Note: the PDK is modified. The flow below ran on ASAP7 with modified .lib files, in which the cells' delays, pin capacitances and power were randomly rescaled. The results are therefore not those of the original ASAP7. The other PDK files (.lef, .gds, wire RC) are unchanged.

--- config.mk ---
export PLATFORM = asap7
export DESIGN_NAME = hazard_ctrl
export DESIGN_NICKNAME = d
export VERILOG_FILES = /design/src/rtl/hazard_ctrl.sv
export SDC_FILE = /design/constraint.sdc
export NUM_CORES = 1
export LEC_CHECK = 0
export BC_NLDM_LIB_FILES = /design/modified/asap7sc7p5t_AO_RVT_FF_nldm_211120.lib /design/modified/asap7sc7p5t_INVBUF_RVT_FF_nldm_220122.lib /design/modified/asap7sc7p5t_OA_RVT_FF_nldm_211120.lib /design/modified/asap7sc7p5t_SIMPLE_RVT_FF_nldm_211120.lib /design/modified/asap7sc7p5t_SEQ_RVT_FF_nldm_220123.lib
export BUFFER_PORTS_ARGS = -buffer_cell BUFx2_ASAP7_75t_R
export CAP_MARGIN = 20
export CORE_MARGIN = 1.2
export CORE_UTILIZATION = 49
export CORNER = BC
export DETAILED_ROUTE_END_ITERATION = 10
export HOLD_SLACK_MARGIN = 8.0
export PLACE_DENSITY = 0.89
export SETUP_SLACK_MARGIN = 2.0
export SKIP_CTS_REPAIR_TIMING = 1
export SLEW_MARGIN = 10
export SYNTH_ARGS = -nofsm -noshare
export SYNTH_HDL_FRONTEND = slang
export SYNTH_SLANG_ARGS = --single-unit
--- constraint.sdc ---
# times in ps, capacitances in fF
create_clock -name CLK -period 235 [get_ports CLK]
set_input_delay 35.25 -clock CLK [delete_from_list [all_inputs] [get_ports CLK]]
set_output_delay 35.25 -clock CLK [all_outputs]
set_load 5 [all_outputs]
--- src/rtl/hazard_ctrl.sv ---
// Hazard and sequencing controller for the five-stage pipeline.
// Drives PC/pipeline enables, flushes and bubbles; keeps perf counters.
module hazard_ctrl #(
  parameter int MEM_TIMEOUT = 16,
  parameter int CNT_W       = 16
) (
  input  logic             CLK,
  input  logic             RST,
  input  logic [4:0]       id_rs,
  input  logic [4:0]       id_rt,
  input  logic             id_uses_rt,
  input  logic             ex_memread,
  input  logic [4:0]       ex_rt,
  input  logic             id_jump,
  input  logic             mem_branch_taken,
  input  logic             dmem_req,
  input  logic             dmem_ready,
  output logic             pc_write,
  output logic             ifid_write,
  output logic             ifid_flush,
  output logic             idex_bubble,
  output logic             exmem_flush,
  output logic             pipe_en,
  output logic             mem_error,
  output logic [CNT_W-1:0] stall_cnt,
  output logic [CNT_W-1:0] flush_cnt
);

  localparam int WW = $clog2(MEM_TIMEOUT) + 1;

  typedef enum logic [1:0] {
    RUN,
    MEM_WAIT,
    ERROR
  } state_e;

  state_e           state_q, state_d;
  logic [WW-1:0]    wait_q, wait_d;
  logic [CNT_W-1:0] stall_q, stall_d;
  logic [CNT_W-1:0] flush_q, flush_d;

  logic freeze;
  logic load_use;
  logic in_err;
  logic stall_ev;
  logic flush_ev;

  assign freeze = dmem_req & ~dmem_ready;
  assign in_err = (state_q == ERROR);

  assign load_use = ex_memread
                  & (ex_rt != 5'd0)
                  & ((ex_rt == id_rs)
                  | (id_uses_rt & (ex_rt == id_rt)));

  assign stall_ev = ~in_err & (freeze | load_use);

  // A jump loses to load-use, so it only flushes when no stall wins.
  assign flush_ev = ~in_err & ~freeze
                  & (mem_branch_taken
                  | (~load_use & id_jump));

  always_comb begin
    pc_write    = 1'b1;
    ifid_write  = 1'b1;
    ifid_flush  = 1'b0;
    idex_bubble = 1'b0;
    exmem_flush = 1'b0;
    pipe_en     = 1'b1;
    mem_error   = 1'b0;
    if (RST) begin
      pc_write    = 1'b0;
      ifid_write  = 1'b0;
      pipe_en     = 1'b0;
      ifid_flush  = 1'b1;
      idex_bubble = 1'b1;
      exmem_flush = 1'b1;
    end else if (in_err) begin
      pc_write   = 1'b0;
      ifid_write = 1'b0;
      pipe_en    = 1'b0;
      mem_error  = 1'b1;
    end else if (freeze) begin
      pc_write   = 1'b0;
      ifid_write = 1'b0;
      pipe_en    = 1'b0;
    end else if (mem_branch_taken) begin
      ifid_write  = 1'b0;
      ifid_flush  = 1'b1;
      idex_bubble = 1'b1;
      exmem_flush = 1'b1;
    end else if (load_use) begin
      pc_write    = 1'b0;
      ifid_write  = 1'b0;
      idex_bubble = 1'b1;
    end else if (id_jump) begin
      ifid_flush = 1'b1;
    end
  end

  always_comb begin
    state_d = state_q;
    wait_d  = wait_q;
    stall_d = stall_q;
    flush_d = flush_q;
    unique case (state_q)
      RUN: begin
        if (freeze) begin
          state_d = MEM_WAIT;
          wait_d  = WW'(1);
        end
      end
      MEM_WAIT: begin
        if (dmem_ready) begin
          state_d = RUN;
          wait_d  = '0;
        end else if (wait_q == WW'(MEM_TIMEOUT - 1)) begin
          state_d = ERROR;
        end else begin
          wait_d = wait_q + WW'(1);
        end
      end
      ERROR: ;
      default: state_d = ERROR;
    endcase
    if (stall_ev && stall_q != '1)
      stall_d = stall_q + CNT_W'(1);
    if (flush_ev && flush_q != '1)
      flush_d = flush_q + CNT_W'(1);
  end

  always_ff @(posedge CLK or posedge RST) begin
    if (RST) begin
      state_q <= RUN;
      wait_q  <= '0;
      stall_q <= '0;
      flush_q <= '0;
    end else begin
      state_q <= state_d;
      wait_q  <= wait_d;
      stall_q <= stall_d;
      flush_q <= flush_d;
    end
  end

  assign stall_cnt = stall_q;
  assign flush_cnt = flush_q;

endmodule
--- asap7_excerpts/config.mk ---
# Some lines of asap7/config.mk
# The design's config.mk overrides what is set with ?=.
export DONT_USE_CELLS          = *x1p*_ASAP7* *xp*_ASAP7*
export DONT_USE_CELLS          += SDF* ICG*
export IO_PLACER_H             ?= M4
export IO_PLACER_V             ?= M5
export MIN_ROUTING_LAYER       ?= M2
export MIN_CLK_ROUTING_LAYER   ?= M4
export MAX_ROUTING_LAYER       ?= M7
--- asap7_excerpts/tech.lef ---
# Some lines of asap7/lef/asap7_tech_1x_201209.lef
LAYER M1
  TYPE ROUTING ;
  DIRECTION VERTICAL ;
  PITCH 0.036 ;
  WIDTH 0.018 ;
END M1
LAYER M2
  TYPE ROUTING ;
  DIRECTION HORIZONTAL ;
  WIDTH 0.018 ;
  PITCH 0.045 0.036 ;
END M2
LAYER M3
  TYPE ROUTING ;
  DIRECTION VERTICAL ;
  PITCH 0.036 ;
  WIDTH 0.018 ;
END M3
LAYER M4
  TYPE ROUTING ;
  DIRECTION HORIZONTAL ;
  PITCH 0.048 ;
  WIDTH 0.024 ;
END M4
LAYER M5
  TYPE ROUTING ;
  DIRECTION VERTICAL ;
  PITCH 0.048 ;
  WIDTH 0.024 ;
END M5
LAYER M6
  TYPE ROUTING ;
  DIRECTION HORIZONTAL ;
  PITCH 0.064 ;
  WIDTH 0.032 ;
END M6
LAYER M7
  TYPE ROUTING ;
  DIRECTION VERTICAL ;
  PITCH 0.064 ;
  WIDTH 0.032 ;
  TYPE ROUTING ;
  DIRECTION VERTICAL ;
END M7
# Some lines of asap7/lef/asap7sc7p5t_28_R_1x_220121a.lef
SITE asap7sc7p5t
  CLASS CORE ;
  SIZE 0.054 BY 0.270 ;
END asap7sc7p5t
--- asap7_excerpts/setRC.tcl ---
# Some lines of asap7/setRC.tcl
# kohm/um and fF/um, for estimates until the routed wires are extracted.
set_layer_rc -layer M2 -resistance 4.62311E-02 -capacitance 1.84542E-01
set_layer_rc -layer M3 -resistance 3.63251E-02 -capacitance 1.53955E-01
set_layer_rc -layer M4 -resistance 2.03083E-02 -capacitance 1.89434E-01
set_layer_rc -layer M5 -resistance 1.93005E-02 -capacitance 1.71593E-01
set_layer_rc -layer M6 -resistance 1.18619E-02 -capacitance 1.76146E-01
set_layer_rc -layer M7 -resistance 1.25311E-02 -capacitance 1.47030E-01
set_wire_rc -signal -resistance 3.23151E-02 -capacitance 1.73323E-01
set_wire_rc -clock -resistance 5.13971E-02 -capacitance 1.44549E-01
--- asap7_excerpts/modified/cells.lib ---
/* modified .lib: these are not the original PDK's values */
/* An excerpt, not the whole library; the values are the modified ones that the flow read. Cells:
   for some kinds of gate, the type with the most total area after synthesis of the first run. Some
   cells of the worst setup path after synthesis of the first run are included. Delay tables are
   given for some arcs of that path, cut to the rows and columns near its slews and loads. Where
   several tables fit an arc's edges, the slowest sets its delay; tables that set no delay on this
   path are left out. The other tables are samples, cut to their first index points. All files have
   the units and conditions of the first. Everything else is left out. */
/* /design/modified/asap7sc7p5t_AO_RVT_FF_nldm_211120.lib (modified) */
library (asap7sc7p5t_AO_RVT_FF_nldm_211120) {
  delay_model : table_lookup;
  capacitive_load_unit (1,ff);
  leakage_power_unit : "1pW";
  time_unit : "1ps";
  voltage_unit : "1V";
  nom_voltage : 0.77;
  lu_table_template (delay_template_7x7_x1) {
    variable_1 : input_net_transition;
    variable_2 : total_output_net_capacitance;
  }
  cell (AO21x1_ASAP7_75t_R) {
    area : 0.08748;
    leakage_power () {
      value : 50.8494;
    }
    pin (Y) {
      direction : output;
      function : "(A1 * A2) + (B)";
      max_capacitance : 46.08;
    }
    pin (A1) {
      direction : input;
      capacitance : 0.73781;
    }
    pin (A2) {
      direction : input;
      capacitance : 0.754666;
    }
    pin (B) {
      direction : input;
      capacitance : 0.755011;
    }
  }
  cell (AO32x2_ASAP7_75t_R) {
    area : 0.13122;
    pin (Y) {
      direction : output;
      function : "(A1 * A2 * A3) + (B1 * B2)";
      max_capacitance : 92.16;
      timing () {
        related_pin : "A3";
        timing_sense : positive_unate;
        timing_type : combinational;
        when : "(A1 * A2 * !B1 * !B2)";
        cell_rise (delay_template_7x7_x1) {
          index_1 ("20, 40");
          index_2 ("2.88, 5.76");
          values ( \
            "31.2085, 36.9485", \
            "33.764, 39.5023" \
          );
        }
      }
    }
    pin (A1) {
      direction : input;
      capacitance : 0.668687;
    }
    pin (A2) {
      direction : input;
      capacitance : 0.558757;
    }
    pin (A3) {
      direction : input;
      capacitance : 0.615486;
    }
    pin (B1) {
      direction : input;
      capacitance : 0.579957;
    }
    pin (B2) {
      direction : input;
      capacitance : 0.527921;
    }
  }
}
/* /design/modified/asap7sc7p5t_INVBUF_RVT_FF_nldm_220122.lib (modified) */
library (asap7sc7p5t_INVBUF_RVT_FF_nldm_211120) {
  lu_table_template (delay_template_7x7_x1) {
    variable_1 : input_net_transition;
    variable_2 : total_output_net_capacitance;
  }
  power_lut_template (power_template_7x7_x1) {
    variable_1 : input_transition_time;
    variable_2 : total_output_net_capacitance;
  }
  cell (BUFx2_ASAP7_75t_R) {
    area : 0.0729;
    leakage_power () {
      value : 69.5829;
    }
    pin (Y) {
      direction : output;
      function : "A";
      max_capacitance : 92.16;
    }
    pin (A) {
      direction : input;
      capacitance : 0.571272;
    }
  }
  cell (BUFx6f_ASAP7_75t_R) {
    area : 0.1458;
    pin (Y) {
      direction : output;
      function : "A";
      max_capacitance : 184.32;
      timing () {
        related_pin : "A";
        timing_sense : positive_unate;
        timing_type : combinational;
        cell_rise (delay_template_7x7_x1) {
          index_1 ("5, 10, 20, 40");
          index_2 ("2.88, 5.76, 11.52");
          values ( \
            "10.1734, 11.7193, 14.3924", \
            "11.6072, 13.1452, 15.7951", \
            "13.9143, 15.4701, 18.1315", \
            "17.0749, 18.6743, 21.4024" \
          );
        }
      }
    }
    pin (A) {
      direction : input;
      capacitance : 1.31983;
    }
  }
  cell (INVx1_ASAP7_75t_R) {
    area : 0.04374;
    leakage_power () {
      value : 34.247;
    }
    pin (Y) {
      direction : output;
      function : "!A";
      max_capacitance : 46.08;
      timing () {
        related_pin : "A";
        timing_sense : negative_unate;
        timing_type : combinational;
        cell_rise (delay_template_7x7_x1) {
          index_1 ("5, 10");
          index_2 ("0.72, 1.44");
          values ( \
            "5.71435, 7.88715", \
            "7.34051, 9.73738" \
          );
        }
      }
      internal_power () {
        related_pin : "A";
        rise_power (power_template_7x7_x1) {
          index_1 ("5, 10, 20");
          index_2 ("0.72, 1.44, 2.88");
          values ( \
            "0.143625, 0.14792, 0.151445", \
            "0.138286, 0.140871, 0.143488", \
            "0.140151, 0.141161, 0.142004" \
          );
        }
      }
    }
    pin (A) {
      direction : input;
      capacitance : 0.799948;
    }
  }
}
/* /design/modified/asap7sc7p5t_OA_RVT_FF_nldm_211120.lib (modified) */
library (asap7sc7p5t_OA_RVT_FF_nldm_211120) {
  lu_table_template (delay_template_7x7_x1) {
    variable_1 : input_net_transition;
    variable_2 : total_output_net_capacitance;
  }
  cell (OAI21x1_ASAP7_75t_R) {
    area : 0.11664;
    leakage_power () {
      value : 66.8495;
    }
    pin (Y) {
      direction : output;
      function : "(!A1 * !A2) + (!B)";
      max_capacitance : 46.08;
      timing () {
        related_pin : "A1";
        timing_sense : negative_unate;
        timing_type : combinational;
        cell_rise (delay_template_7x7_x1) {
          index_1 ("5, 10");
          index_2 ("0.72, 1.44, 2.88");
          values ( \
            "9.22516, 11.5434, 16.0289", \
            "11.0467, 13.3286, 17.8278" \
          );
        }
      }
    }
    pin (A1) {
      direction : input;
      capacitance : 1.43748;
    }
    pin (A2) {
      direction : input;
      capacitance : 1.25155;
    }
    pin (B) {
      direction : input;
      capacitance : 1.59951;
    }
  }
}
/* /design/modified/asap7sc7p5t_SIMPLE_RVT_FF_nldm_211120.lib (modified) */
library (asap7sc7p5t_SIMPLE_RVT_FF_nldm_250407) {
  lu_table_template (delay_template_7x7) {
    variable_1 : input_net_transition;
    variable_2 : total_output_net_capacitance;
  }
  power_lut_template (power_template_7x7) {
    variable_1 : input_transition_time;
    variable_2 : total_output_net_capacitance;
  }
  cell (AND2x2_ASAP7_75t_R) {
    area : 0.08748;
    cell_leakage_power : 70.3699;
    leakage_power () {
      value : 70.3699;
    }
    pin (Y) {
      direction : output;
      function : "(A * B)";
      max_capacitance : 92.16;
      timing () {
        related_pin : "A";
        timing_sense : positive_unate;
        timing_type : combinational;
        cell_rise (delay_template_7x7) {
          index_1 ("5, 10, 20");
          index_2 ("1.44, 2.88");
          values ( \
            "11.1414, 13.0492", \
            "11.8851, 13.791", \
            "13.2123, 15.1283" \
          );
        }
      }
    }
    pin (A) {
      direction : input;
      capacitance : 0.565527;
    }
    pin (B) {
      direction : input;
      capacitance : 0.577011;
    }
  }
  cell (NAND2x1_ASAP7_75t_R) {
    area : 0.08748;
    cell_leakage_power : 59.8787;
    leakage_power () {
      value : 59.8787;
    }
    pin (Y) {
      direction : output;
      function : "(!A) + (!B)";
      max_capacitance : 46.08;
      timing () {
        related_pin : "A";
        timing_sense : negative_unate;
        timing_type : combinational;
        cell_rise (delay_template_7x7) {
          index_1 ("5, 10");
          index_2 ("0.72, 1.44");
          values ( \
            "8.60798, 10.8305", \
            "10.4273, 12.6631" \
          );
        }
      }
    }
    pin (A) {
      direction : input;
      capacitance : 1.14372;
    }
    pin (B) {
      direction : input;
      capacitance : 1.14538;
    }
  }
  cell (NOR2x1_ASAP7_75t_R) {
    area : 0.08748;
    cell_leakage_power : 48.6253;
    leakage_power () {
      value : 48.6253;
    }
    pin (Y) {
      direction : output;
      function : "(!A * !B)";
      max_capacitance : 46.08;
    }
    pin (A) {
      direction : input;
      capacitance : 0.926024;
    }
    pin (B) {
      direction : input;
      capacitance : 0.938561;
    }
  }
  cell (NOR3x2_ASAP7_75t_R) {
    area : 0.2916;
    pin (Y) {
      direction : output;
      function : "(!A * !B * !C)";
      max_capacitance : 92.16;
      timing () {
        related_pin : "C";
        timing_sense : negative_unate;
        timing_type : combinational;
        cell_rise (delay_template_7x7) {
          index_1 ("5, 10, 20");
          index_2 ("1.44, 2.88, 5.76");
          values ( \
            "10.78, 13.156, 17.797", \
            "12.1401, 14.5454, 19.2052", \
            "13.965, 16.6051, 21.5157" \
          );
        }
      }
    }
    pin (A) {
      direction : input;
      capacitance : 2.4654;
    }
    pin (B) {
      direction : input;
      capacitance : 2.41012;
    }
    pin (C) {
      direction : input;
      capacitance : 2.2371;
    }
  }
  cell (OR4x1_ASAP7_75t_R) {
    area : 0.10206;
    cell_leakage_power : 38.2425;
    leakage_power () {
      value : 38.2425;
    }
    pin (Y) {
      direction : output;
      function : "(A) + (B) + (C) + (D)";
      max_capacitance : 46.08;
    }
    pin (A) {
      direction : input;
      capacitance : 0.630653;
    }
    pin (B) {
      direction : input;
      capacitance : 0.589099;
    }
    pin (C) {
      direction : input;
      capacitance : 0.587841;
    }
    pin (D) {
      direction : input;
      capacitance : 0.605225;
    }
  }
  cell (OR4x2_ASAP7_75t_R) {
    area : 0.11664;
    pin (Y) {
      direction : output;
      function : "(A) + (B) + (C) + (D)";
      max_capacitance : 92.16;
      timing () {
        related_pin : "D";
        timing_sense : positive_unate;
        timing_type : combinational;
        cell_fall (delay_template_7x7) {
          index_1 ("10, 20");
          index_2 ("2.88, 5.76, 11.52");
          values ( \
            "30.6927, 35.1993, 42.5838", \
            "31.9525, 36.4623, 43.8524" \
          );
        }
      }
    }
    pin (A) {
      direction : input;
      capacitance : 0.630675;
    }
    pin (B) {
      direction : input;
      capacitance : 0.589411;
    }
    pin (C) {
      direction : input;
      capacitance : 0.587216;
    }
    pin (D) {
      direction : input;
      capacitance : 0.604526;
    }
  }
  cell (TIEHIx1_ASAP7_75t_R) {
    area : 0.04374;
    cell_leakage_power : 0.570798;
    leakage_power () {
      value : 0.570798;
    }
    pin (H) {
      direction : output;
      function : "1";
    }
  }
  cell (XNOR2x1_ASAP7_75t_R) {
    area : 0.17496;
    pin (Y) {
      direction : output;
      function : "(A * B) + (!A * !B)";
      max_capacitance : 46.08;
      timing () {
        related_pin : "B";
        timing_sense : positive_unate;
        timing_type : combinational;
        when : "A";
        cell_rise (delay_template_7x7) {
          index_1 ("5, 10, 20");
          index_2 ("0.72, 1.44");
          values ( \
            "12.7468, 14.0337", \
            "13.5703, 14.8533", \
            "15.1029, 16.3995" \
          );
        }
      }
    }
    pin (A) {
      direction : input;
      capacitance : 1.31135;
    }
    pin (B) {
      direction : input;
      capacitance : 1.32541;
    }
  }
  cell (XNOR2x2_ASAP7_75t_R) {
    area : 0.16038;
    cell_leakage_power : 163.627;
    leakage_power () {
      value : 163.627;
    }
    pin (Y) {
      direction : output;
      function : "(A * B) + (!A * !B)";
      max_capacitance : 92.16;
      internal_power () {
        related_pin : "B";
        rise_power (power_template_7x7) {
          index_1 ("5, 10, 20");
          index_2 ("1.44, 2.88");
          values ( \
            "0.909695, 0.924051", \
            "0.901004, 0.914501", \
            "0.895736, 0.909503" \
          );
        }
      }
    }
    pin (A) {
      direction : input;
      capacitance : 0.844147;
    }
    pin (B) {
      direction : input;
      capacitance : 0.791185;
    }
  }
}
/* /design/modified/asap7sc7p5t_SEQ_RVT_FF_nldm_220123.lib (modified) */
library (asap7sc7p5t_SEQ_RVT_FF_nldm_220123) {
  lu_table_template (delay_template_7x7) {
    variable_1 : input_net_transition;
    variable_2 : total_output_net_capacitance;
  }
  power_lut_template (passive_power_template_7x1) {
    variable_1 : input_transition_time;
  }
  cell (DFFASRHQNx1_ASAP7_75t_R) {
    area : 0.37908;
    leakage_power () {
      value : 97.2422;
    }
    pin (QN) {
      direction : output;
      function : "IQN";
      max_capacitance : 46.08;
      timing () {
        related_pin : "CLK";
        timing_sense : non_unate;
        timing_type : rising_edge;
        cell_fall (delay_template_7x7) {
          index_1 ("5, 10");
          index_2 ("2.88, 5.76, 11.52");
          values ( \
            "54.7052, 65.9762, 84.1531", \
            "56.5046, 67.7721, 85.9483" \
          );
        }
      }
    }
    pin (CLK) {
      direction : input;
      capacitance : 0.558499;
      internal_power () {
        when : "(!D * !RESETN * !SETN * !QN)";
        rise_power (passive_power_template_7x1) {
          index_1 ("5, 10");
          values ( \
            "0.43485, 0.428558" \
          );
        }
      }
    }
    pin (D) {
      direction : input;
      capacitance : 0.692006;
    }
    pin (RESETN) {
      direction : input;
      capacitance : 0.891229;
    }
    pin (SETN) {
      direction : input;
      capacitance : 1.29255;
    }
    ff (IQN,IQNN) {
      clear : "!SETN";
      clocked_on : "CLK";
      next_state : "!D";
      preset : "!RESETN";
    }
  }
}
The following results are with the modified .lib, not the original.
======== Word-level counts from Yosys, hierarchy flattened ========
Cells that the tools add are included.
operators by class
  eq/ne operators ......................... 10
  mux-type cells .......................... 37
  reductions and logical operators ........ 7
  magnitude comparators ................... 0
  div/mod/pow operators ................... 0
  add/subtract/negate cells ............... 3
  bitwise logic cells ..................... 15
  $mul .................................... 0
  shift-type cells ........................ 0
operator list
  operator                                       count
  adder 16 x 1 -> 16 bit, second input constant  2
  inequality test 16 bit, second input constant  2
  two-way mux 1 bit                              29
  two-way mux 5 bit                              3
  == test 5 bit                                  2
  one-hot mux 5 bit (2 select lines)             1
  bitwise AND 1 bit                              8
  two-way mux 2 bit                              3
  inequality test 3 bit, second input constant   2
  one-hot mux 2 bit (3 select lines)             1
  AND reduction 3 bit                            2
  adder 5 x 1 -> 5 bit, second input constant    1
  == test 5 x 4 -> 1 bit, second input constant  1
  nonzero test 5 bit                             1
  inverter 1 bit                                 4
  OR 1 bit                                       3
  == test 2 x 1 -> 1 bit, second input constant  1
  == test 2 bit, second input constant           1
  logical AND 1 bit                              2
  zero test 2 bit                                1
  inequality test 2 bit, second input constant   1
  nonzero test 2 bit                             1
word-level totals
  register bits after elaboration ......... 39
  bits in read-only memories .............. 0
  memory bits (writable) .................. 0
  logic and storage cells ................. 76
  memories kept ........................... 0
  bits of input ports ..................... 23
  bits in latches ......................... 0

======== Longest topological paths before layout ========
Gate-level depths: netlist of the first run.
  word-level depth ........................ 9
  mapped depth ............................ 9
  gate-level depth less buffers ........... 7

======== Worst setup path after synthesis of the first run ========
OpenSTA, ideal clock, no wires.
  path kind ............................... register to register
  from .................................... register flush_q[1], in the netlist flush_cnt[1]
  to ...................................... register flush_q[4], in the netlist flush_cnt[4]
  data required time ...................... 216.9 ps
  setup slack ............................. -36.6 ps
  arrival time ............................ 253.5 ps
  stages on the path, launching flop included .. 9
  library setup time ...................... 18.1 ps
  buffers on the path ..................... 1
  cell sequence ........................... DFFASRHQNx1 -> OR5x1 -> OR3x2 -> OR4x2 -> NOR3x2 -> AO32x2 -> BUFx6f -> OR5x1 -> XNOR2x1
between the ends
  longest elaborated chain between the ends .. 2
RTL lines
  what                                                                            RTL line  source
  start, declared                                                                 40        logic [CNT_W-1:0] flush_q, flush_d;
  start signal, assigned                                                          142       flush_q <= flush_d;
  parallel branches: the longest is 2 deep, another holds adder 16 x 1 -> 16 bit  -
Parallel ways; which one is timed is not known.
A chain may end at the register's enable or synchronous reset.

======== Final worst setup path of the first run ========
  from .................................... register flush_q[0], in the netlist flush_cnt[0]
  to ...................................... register flush_q[2], in the netlist flush_cnt[2]
Same word-level chain as after synthesis.

======== Use of the excerpt's cells after synthesis of the first run ========
instances and area
  cell                           count  total area (sq um)
  DFFASRHQNx1                    39     14.784
  XNOR2x2                        20     3.208
  INVx1                          43     1.881
  XNOR2x1                        8      1.400
  OR4x1                          12     1.225
  NAND2x1                        12     1.050
  OAI21x1                        9      1.050
  AND2x2                         9      0.787
  AO21x1                         9      0.787
  NOR2x1                         6      0.525
  NOR3x2                         1      0.292
  BUFx2                          3      0.219
  BUFx6f                         1      0.146
  AO32x2                         1      0.131
  OR4x2                          1      0.117
  TIEHIx1                        1      0.044
  types not in the excerpt (18)  53     5.715
  total                          228    33.359

======== Worst setup path after synthesis of the first run, arc by arc ========
OpenSTA, ideal clock, no wires.
start of the path
  path kind ............................... register to register
  launch clock arrival .................... 0.0 ps
arc by arc
  cell         pins     edge in and out  input transition (ps)  output load (fF)  arc delay (ps)  output arrival (ps)
  DFFASRHQNx1  CLK->QN  rise->fall       0.0                    4.58              59.6            59.6
  OR5x1        B->Y     fall->fall       40.8                   3.81              39.6            99.1
  OR3x2        B->Y     fall->fall       23.6                   3.20              27.0            126.1
  OR4x2        D->Y     fall->fall       12.7                   4.10              32.9            159.1
  NOR3x2       C->Y     fall->rise       16.6                   2.82              15.8            174.9
  AO32x2       A3->Y    rise->rise       27.7                   3.13              32.7            207.6
  BUFx6f       A->Y     rise->rise       19.7                   8.39              16.6            224.2
  OR5x1        E->Y     rise->rise       11.0                   1.31              15.8            240.0
  XNOR2x1      B->Y     rise->rise       10.0                   0.69              13.5            253.5
at the end point
  arrival time ............................ 253.5 ps
  data required time ...................... 216.9 ps
  setup slack ............................. -36.6 ps

The following results are with the modified .lib, not the original.
==> results of run 1 <==
-- synth_stat cells (all sizes together) --
master	number	area (um^2)
AO221	1	0.146
XNOR2	28	4.61
OA211	2	0.233
OA21	8	0.816
AO32	1	0.131
OAI21	9	1.05
OR5	3	0.350
AOI21	3	0.350
TIEHI	1	0.0437
AND4	1	0.102
AND5	1	0.117
AND3	4	0.350
NOR2	6	0.525
AO21	9	0.787
XOR2	1	0.160
AOI22	2	0.292
OR3	18	1.68
AO31	1	0.233
OR2	4	0.350
AO22	1	0.131
AND2	9	0.787
NOR3	1	0.292
NAND3	2	0.321
INV	43	1.88
BUF	5	0.452
OR4	13	1.34
DFFASRHQN	39	14.8
NAND2	12	1.05
-- metal layers --
layer	vias to the layer above	global-route usage	share of wire	wire length (um)
M7	-	0	0	0
M6	0	0	0	0
M5	0	0.0194	0.037	24
M4	37	0.0337	0.11	69
M3	137	0.161	0.53	346
M2	1355	0.135	0.32	211
M1	1004	-	-	-
-- power by group through the flow --
stage / clock, mW / combinational, mW / sequential (mW)
final: 0.123 / 0.132 / 0.284
after global routing: 0.131 / 0.139 / 0.285
after CTS: 0.123 / 0.131 / 0.284
after detailed placement: 0 / 0.130 / 0.292
after global placement: 0 / 0.129 / 0.291
after floorplan: 0 / 0.0815 / 0.297
-- registers in the layout, indices dropped and copies added, names as in the netlist --
name,cells
stall_cnt,16
flush_cnt,16
state_q,2
wait_q,5
-- critical path: cells and delay by family (launching register included) --
| family | cells | cell delay, ps |
|---|---|---|
| simple gates | 5 | 108 |
| xor+xnor | 1 | 18 |
| compound gates | 1 | 36 |
| flops | 1 | 54 |
| buf+inv | 1 | 17 |
-- final timing paths --
path	startpoint	endpoint	cells after the start	slack, ps
min	RST	state_q[0]	3	21
max in group asynchronous	RST	stall_cnt[9]	3	180
min in group CLK	dmem_ready	wait_q[2]	4	22
min reg2reg	flush_cnt[15]	flush_cnt[15]	1	48
max	flush_cnt[0]	flush_cnt[2]	8	-13
max reg2reg	flush_cnt[0]	flush_cnt[2]	8	-13
-- cell type report --
class / count / area share
clock inverters: 3 / 0.00470
tie cells: 39 / 0.0367
flip-flops and latches: 39 / 0.318
inverters: 43 / 0.0407
repair buffers: 115 / 0.203
multi-input cells: 140 / 0.352
clock buffers: 5 / 0.00783
well taps: 60 / 0.0376
-- through the flow --
step / worst slack [ps] / setup TNS [ps] / cell area [um^2] / std cells
2_1_floorplan: -36.0 / -524 / 35.1 / 266
3_3_place_gp: -17.7 / -116 / 44.7 / 426
3_5_place_dp: -20.2 / -158 / 44.7 / 426
4_1_cts: -18.3 / -136 / 45.3 / 434
5_1_grt: -15.8 / -195 / 46.5 / 444
6_report: -13.3 / -114 / 46.5 / 444
-- kinds of logic after synthesis --
| family | synth area share |
|---|---|
| DFF | 0.443 |
| AOI/OAI and AO/OA | 0.125 |
| buffers and inverters | 0.0699 |
| other | 0.00131 |
| xor gates and xnor gates | 0.143 |
| and+or+nand+nor | 0.218 |
==> flow_metrics.env, run 1 <==
export IMPL_cts_tree="built"
export IMPL_io_pins=62
export IMPL_grt_usage=0.0722
export IMPL_ant_nets=0
export IMPL_p_comb_frac=0.245
export IMPL_setup_viol=14
export IMPL_status="finished with violations"
export IMPL_utilization=0.700
export IMPL_rsz0062_at_grt="yes"
export IMPL_whs_ps=20.6
export IMPL_final_common_cell="BUFx2"
export IMPL_diodes=0
export IMPL_port_buffer_count=61
export IMPL_p_int_uw=351
export IMPL_path_cells="OR5x1 -> OR3x2 -> OR4x2 -> NOR3x2 -> AO32x2 -> BUFx3 -> OR3x2 -> XNOR2x2"
export IMPL_ys_seq_elements=39
export IMPL_die_x_um=10.7
export IMPL_clk_path_buf_depth=2
export IMPL_clock_sinks=39
export IMPL_worst_pin_slew_ps=99.3
export IMPL_grt_pass1_wl_um=1070
export IMPL_cp_arrival_ps=271
export IMPL_max_freq_mhz=4030
export IMPL_drive_gt1_frac=0.464
export IMPL_coreArea_um2=66.5
export IMPL_seq_power_share=0.526
export IMPL_post_drt_wl_per_cell_um=1.47
export IMPL_hp_class="in -> async"
export IMPL_grt_max_degree=40
export IMPL_yosys_cell_types_count=34
export IMPL_rows=30
export IMPL_drt_initial_drc_count=42
export IMPL_ff_latch_area_um2=14.8
export IMPL_clkLatencyLatePin_ps=37
export IMPL_p_sw_uw=188
export IMPL_violations="negative setup slack"
export IMPL_h_tree_depth=2
export IMPL_fillerInstances=312
export IMPL_clock_skew_ps=3.84
export IMPL_power_uw=539
export IMPL_fin_crit_sh=1.06
export IMPL_slew_headroom=0.690
export IMPL_fp_dieH_um=10.7
export IMPL_dpl_hpwl_um=535
export IMPL_path_max_fanout=5
export IMPL_path_common_cell="OR3x2"
export IMPL_cts_made_buffers=5
export IMPL_worstPathRequired_ps=258
export IMPL_crit_path_end_kind="register"
export IMPL_ys_seq_area_frac=0.443
export IMPL_synth_area_um2=33.4
export IMPL_ys_warn_count=1
export IMPL_switching_share=0.349
export IMPL_min_period_ps=248
export IMPL_leakagePower_nw=21.6
export IMPL_nets=406
export IMPL_postSynthAreaPerCell_um2=0.146
export IMPL_post_route_drc_count=0
export IMPL_critical_path_class="reg -> reg"
export IMPL_die_area_um2=113
export IMPL_grt_pass1_vias=2477
export IMPL_drv_cap=0
export IMPL_peakVddDrop_v=0.00286
export IMPL_dr_pass1_iters=3
export IMPL_critPathLaunchType="register"
export IMPL_root_buffer="BUFx2"
export IMPL_syn_inst=228
export IMPL_slew_viol_final=0
export IMPL_routed_wl_um=652
export IMPL_grt_overflow=0
export IMPL_clk_pin_slew_worst_paths_ps=28
export IMPL_gp_congestion=0.532
export IMPL_area_growth_syn_to_layout_pct=39.5
export IMPL_fin_ws_ps=-13.3
export IMPL_mostFrequentLayoutCells="BUFx2, BUFx3, INVx1, DFFASRHQNx1, TIEHIx1"
export IMPL_pwr_share_clk=0.228
export IMPL_p_per_area_nw_per_um2=11600
export IMPL_start_util=0.502
export IMPL_vias=2533
export IMPL_slowest_delay_ps=54
export IMPL_routed_via_density=5.70
export IMPL_hold_viol=0
export IMPL_slowest_stage="DFFASRHQNx1"
export IMPL_multi_input_area_um2=16.4
Note: power is estimated with default switching activity, not from simulation.
==> run 2: changes to the inputs <==
Clock period 235 ps to 200 ps, I/O delays scaled along.
The following results are with the modified .lib, not the original.
==> flow_metrics.env, run 2 (synthesized netlist as in run 1, its figures left out) <==
export IMPL_status="finished with violations"
export IMPL_violations="negative setup slack"
export IMPL_worstRegToRegCells=7
export IMPL_slew_headroom=0.708
export IMPL_fin_setup_tns_ps=-999
export IMPL_slowest_delay_ps=54
export IMPL_post_drt_wl_per_cell_um=1.59
export IMPL_cp_arrival_ps=264
export IMPL_ant_nets=0
export IMPL_start_util=0.502
export IMPL_coreArea_um2=66.5
export IMPL_dr_pass1_iters=3
export IMPL_path_cells="OR5x1 -> OR3x2 -> OR4x2 -> NOR3x2 -> AO32x2 -> OR3x4 -> XNOR2x2"
export IMPL_h_tree_depth=2
export IMPL_fp_dieH_um=10.7
export IMPL_crit_buf_inv=0
export IMPL_peakVddDrop_v=0.00559
export IMPL_clkLatencyLatePin_ps=38
export IMPL_p_per_area_nw_per_um2=14600
export IMPL_clk_pin_slew_worst_paths_ps=26
export IMPL_drt_initial_drc_count=70
export IMPL_grt_overflow=0
export IMPL_power_uw=730
export IMPL_grt_usage=0.0757
export IMPL_root_buffer="BUFx2"
export IMPL_routed_wl_um=742
export IMPL_fillerInstances=314
export IMPL_whs_ps=19.0
export IMPL_min_period_ps=241
export IMPL_drive_gt1_frac=0.517
export IMPL_routed_via_density=5.86
export IMPL_path_max_fanout=6
export IMPL_vias=2732
export IMPL_worstPathRequired_ps=223
export IMPL_crit_path_end_kind="register"
export IMPL_rsz0062_at_grt="yes"
export IMPL_clock_sinks=39
export IMPL_utilization=0.753
export IMPL_grt_pass1_vias=2582
export IMPL_critical_path_class="reg -> reg"
export IMPL_final_common_cell="BUFx3"
export IMPL_max_freq_mhz=4140
export IMPL_gp_congestion=0.533
export IMPL_grt_max_degree=40
export IMPL_worst_pin_slew_ps=93.3
export IMPL_cts_tree="built"
export IMPL_io_pins=62
export IMPL_fin_ws_ps=-41.3
export IMPL_rows=30
export IMPL_dpl_hpwl_um=559
export IMPL_cp_num_cells=7
export IMPL_post_route_drc_count=0
export IMPL_dp_slack_ps=-51.5
export IMPL_grt_pass1_wl_um=1120
export IMPL_crit_family="simple AND/OR/NAND/NOR gates"
export IMPL_critPathLaunchType="register"
export IMPL_die_x_um=10.7
export IMPL_fin_crit_sh=1.21
export IMPL_slew_viol_final=0
export IMPL_mostFrequentLayoutCells="BUFx3, BUFx2, INVx1, DFFASRHQNx1, TIEHIx1"
export IMPL_hold_viol=0
export IMPL_area_growth_syn_to_layout_pct=50.0
export IMPL_slowest_stage="DFFASRHQNx1"
export IMPL_die_area_um2=113
export IMPL_nets=428
export IMPL_hp_class="in -> async"
export IMPL_drv_cap=0
export IMPL_leakagePower_nw=25.2
export IMPL_clk_path_buf_depth=2
export IMPL_clock_skew_ps=4.39
export IMPL_diodes=0
export IMPL_cts_made_buffers=5
export IMPL_port_buffer_count=61
export IMPL_setup_viol=35
## run 2: power by group
part           switching (mW)  total [mW]  internal, mW
clock network           0.114       0.234         0.120
logic                   0.100       0.164        0.0637
registers              0.0113       0.332         0.321
total                   0.225       0.730         0.504
## run 2: final cells by class
| cell class | count | area [um^2] | share of cell area |
|---|---|---|---|
| Clock buffer | 7 | 1.24 | 0.0248 |
| Clock inverter | 1 | 0.0583 | 0.00117 |
| Inverter | 43 | 1.92 | 0.0385 |
| Multi-Input combinational cell | 141 | 17.0 | 0.340 |
| Sequential cell | 39 | 14.8 | 0.295 |
| Tap cell | 60 | 1.75 | 0.0350 |
| Tie cell | 39 | 1.71 | 0.0341 |
| Timing Repair Buffer | 136 | 11.6 | 0.231 |
## run 2: path summary, 6_finish.rpt
path | slack [ps] | endpoint | startpoint
max in group asynchronous | 150 | flush_cnt[2] | RST
hold reg to reg | 48 | flush_cnt[15] | flush_cnt[15]
hold / removal | 19 | flush_cnt[15] | RST
setup reg to reg | -41 | flush_cnt[6] | flush_cnt[0]
min in group CLK | 20 | state_q[0] | dmem_ready
setup / recovery | -41 | flush_cnt[6] | flush_cnt[0]
## run 2: metrics by stage
step	cell area (um^2)	instances
6_report	50.0	466
5_1_grt	50.0	466
4_1_cts	47.3	448
3_5_place_dp	46.0	440
3_3_place_gp	46.0	440
2_1_floorplan	35.1	266
## run 2: worst reg2reg max path, stage delays in order (launching register included)
cell	delay (ps)
DFFASRHQNx1	54
OR5x1	32
OR3x2	23
OR4x2	28
NOR3x2	15
AO32x2	38
OR3x4	20
XNOR2x2	18
## run 2: metal layers
metal | vias to the layer above | GRT usage | wire length [um]
M1 | 1053 | - | -
M2 | 1476 | 0.140 | 235
M3 | 164 | 0.174 | 411
M4 | 39 | 0.0334 | 74
M5 | 0 | 0.0171 | 20
M6 | 0 | 0 | 0
M7 | - | 0 | 0
==> run 3: changes to the inputs <==
Settings changed: BUFFER_PORTS_ARGS -buffer_cell BUFx2_ASAP7_75t_R to -buffer_cell BUFx4_ASAP7_75t_R, MAX_ROUTING_LAYER set to M5.
The following results are with the modified .lib, not the original.
==> flow_metrics.env, run 3 (synthesized netlist as in run 1, its figures left out) <==
export IMPL_status="finished with violations"
export IMPL_violations="negative setup slack"
export IMPL_peakVddDrop_v=0.00475
export IMPL_area_growth_syn_to_layout_pct=52.3
export IMPL_crit_family="simple AND/OR/NAND/NOR gates"
export IMPL_ant_nets=0
export IMPL_cp_num_cells=8
export IMPL_cts_tree="built"
export IMPL_rows=30
export IMPL_worst_pin_slew_ps=90.8
export IMPL_fp_dieH_um=10.7
export IMPL_slew_headroom=0.716
export IMPL_gp_congestion=0.567
export IMPL_dp_cells=438
export IMPL_drive_gt1_frac=0.502
export IMPL_grt_max_degree=40
export IMPL_crit_buf_inv=1
export IMPL_multi_input_area_um2=16.7
export IMPL_root_buffer="BUFx2"
export IMPL_worstPathRequired_ps=225
export IMPL_p_per_area_nw_per_um2=13800
export IMPL_startpoint="flush_cnt[3]"
export IMPL_max_freq_mhz=4100
export IMPL_crit_path_end_kind="register"
export IMPL_clk_path_buf_depth=2
export IMPL_leakagePower_nw=26.0
export IMPL_post_drt_wl_per_cell_um=1.51
export IMPL_io_pins=62
export IMPL_grt_usage=0.0967
export IMPL_clock_skew_ps=4.05
export IMPL_final_common_cell="BUFx3"
export IMPL_min_period_ps=244
export IMPL_grt_pass1_wl_um=1100
export IMPL_drv_cap=0
export IMPL_grt_overflow=0
export IMPL_cts_made_buffers=5
export IMPL_reg2reg_to="flush_cnt[8]"
export IMPL_path_cells="OR5x1 -> OR3x2 -> OR4x2 -> NOR3x2 -> AO32x2 -> BUFx3 -> OR3x1 -> XNOR2x1"
export IMPL_p_comb_frac=0.250
export IMPL_rsz0062_at_grt="yes"
export IMPL_hold_viol=0
export IMPL_slew_viol_final=0
export IMPL_dr_pass1_iters=4
export IMPL_worstRegToRegCells=8
export IMPL_endpoint="flush_cnt[8]"
export IMPL_slowest_delay_ps=55
export IMPL_pwr_share_clk=0.277
export IMPL_nets=424
export IMPL_coreArea_um2=66.5
export IMPL_ff_latch_area_um2=14.8
export IMPL_p_sw_uw=222
export IMPL_dpl_hpwl_um=542
export IMPL_fillerInstances=290
export IMPL_clkLatencyLatePin_ps=37
export IMPL_utilization=0.764
export IMPL_slowest_stage="DFFASRHQNx1"
export IMPL_p_int_uw=480
export IMPL_vias=2693
export IMPL_path_max_fanout=6
export IMPL_switching_share=0.316
export IMPL_port_buffer_count=61
export IMPL_seq_power_share=0.473
export IMPL_routed_via_density=5.83
export IMPL_mostFrequentLayoutCells="BUFx3, BUFx4, INVx1, DFFASRHQNx1, TIEHIx1"
export IMPL_die_area_um2=113
export IMPL_dp_slack_ps=-53.6
export IMPL_diodes=0
export IMPL_fin_crit_sh=1.22
export IMPL_h_tree_depth=2
export IMPL_hp_class="in -> async"
export IMPL_drt_initial_drc_count=62
export IMPL_fin_ws_ps=-44.2
export IMPL_setup_viol=35
export IMPL_clock_sinks=39
export IMPL_cp_arrival_ps=269
export IMPL_fin_cells=462
export IMPL_die_x_um=10.7
export IMPL_grt_pass1_vias=2634
export IMPL_post_route_drc_count=0
export IMPL_rr_startpoint="flush_cnt[3]"
export IMPL_critical_path_class="reg -> reg"
export IMPL_clk_pin_slew_worst_paths_ps=29
export IMPL_critPathLaunchType="register"
export IMPL_start_util=0.502
export IMPL_rrSetupSlack_ps=-44
export IMPL_routed_wl_um=699
-- run 3: power groups by stage --
stage	logic, mW	registers [mW]	clock network [mW]
2_1_floorplan	0.0958	0.348	0
3_3_place_gp	0.170	0.341	0
3_5_place_dp	0.173	0.341	0
4_1_cts	0.173	0.332	0.195
5_1_grt	0.183	0.333	0.205
6_report	0.175	0.332	0.194
-- run 3: worst min path at each step --
stage | to | from
finish | state_q[0] | RST
global route | state_q[0] | RST
floorplan | state_q[0] | dmem_ready
CTS | wait_q[2] | dmem_ready
global placement | flush_cnt[15] | flush_cnt[15]
detailed placement | flush_cnt[15] | flush_cnt[15]
-- run 3: area by class of cell --
class,count,share of cell area
multi-input cells,140,0.328
flip-flops and latches,39,0.291
repair buffers,133,0.256
inverters,43,0.0376
well taps,60,0.0344
tie cells,39,0.0336
clock buffers,7,0.0181
clock inverters,1,0.00172
-- run 3: metrics by stage --
| stage | setup TNS (ps) | power, mW | hold WS, ps | area, um^2 |
|---|---|---|---|---|
| 3_3_place_gp | -1329 | 0.511 | 48.4 | 47.6 |
| 6_report | -1093 | 0.702 | 19.4 | 50.8 |
| 3_5_place_dp | -1415 | 0.514 | 48.7 | 47.6 |
| 4_1_cts | -1208 | 0.701 | 18.6 | 48.6 |
| 2_1_floorplan | -1541 | 0.444 | 41.0 | 35.1 |
| 5_1_grt | -1296 | 0.721 | 18.1 | 50.8 |
-- run 3: worst reg2reg max path, delay by kind of cell (launching register included) --
family | cells | stage delay (ps)
AO/OA/AOI/OAI | 1 | 31
buffers and inverters | 1 | 18
AND/OR/NAND/NOR | 5 | 113
XOR/XNOR | 1 | 14
flip-flops | 1 | 55
-- run 3: metal layers --
metal | global-route usage | part of all wire | routed length (um)
M3 | 0.164 | 0.54 | 377
M5 | 0.0223 | 0.039 | 27
M4 | 0.0283 | 0.087 | 61
M7 | - | 0 | 0
M2 | 0.145 | 0.33 | 233
M6 | - | 0 | 0
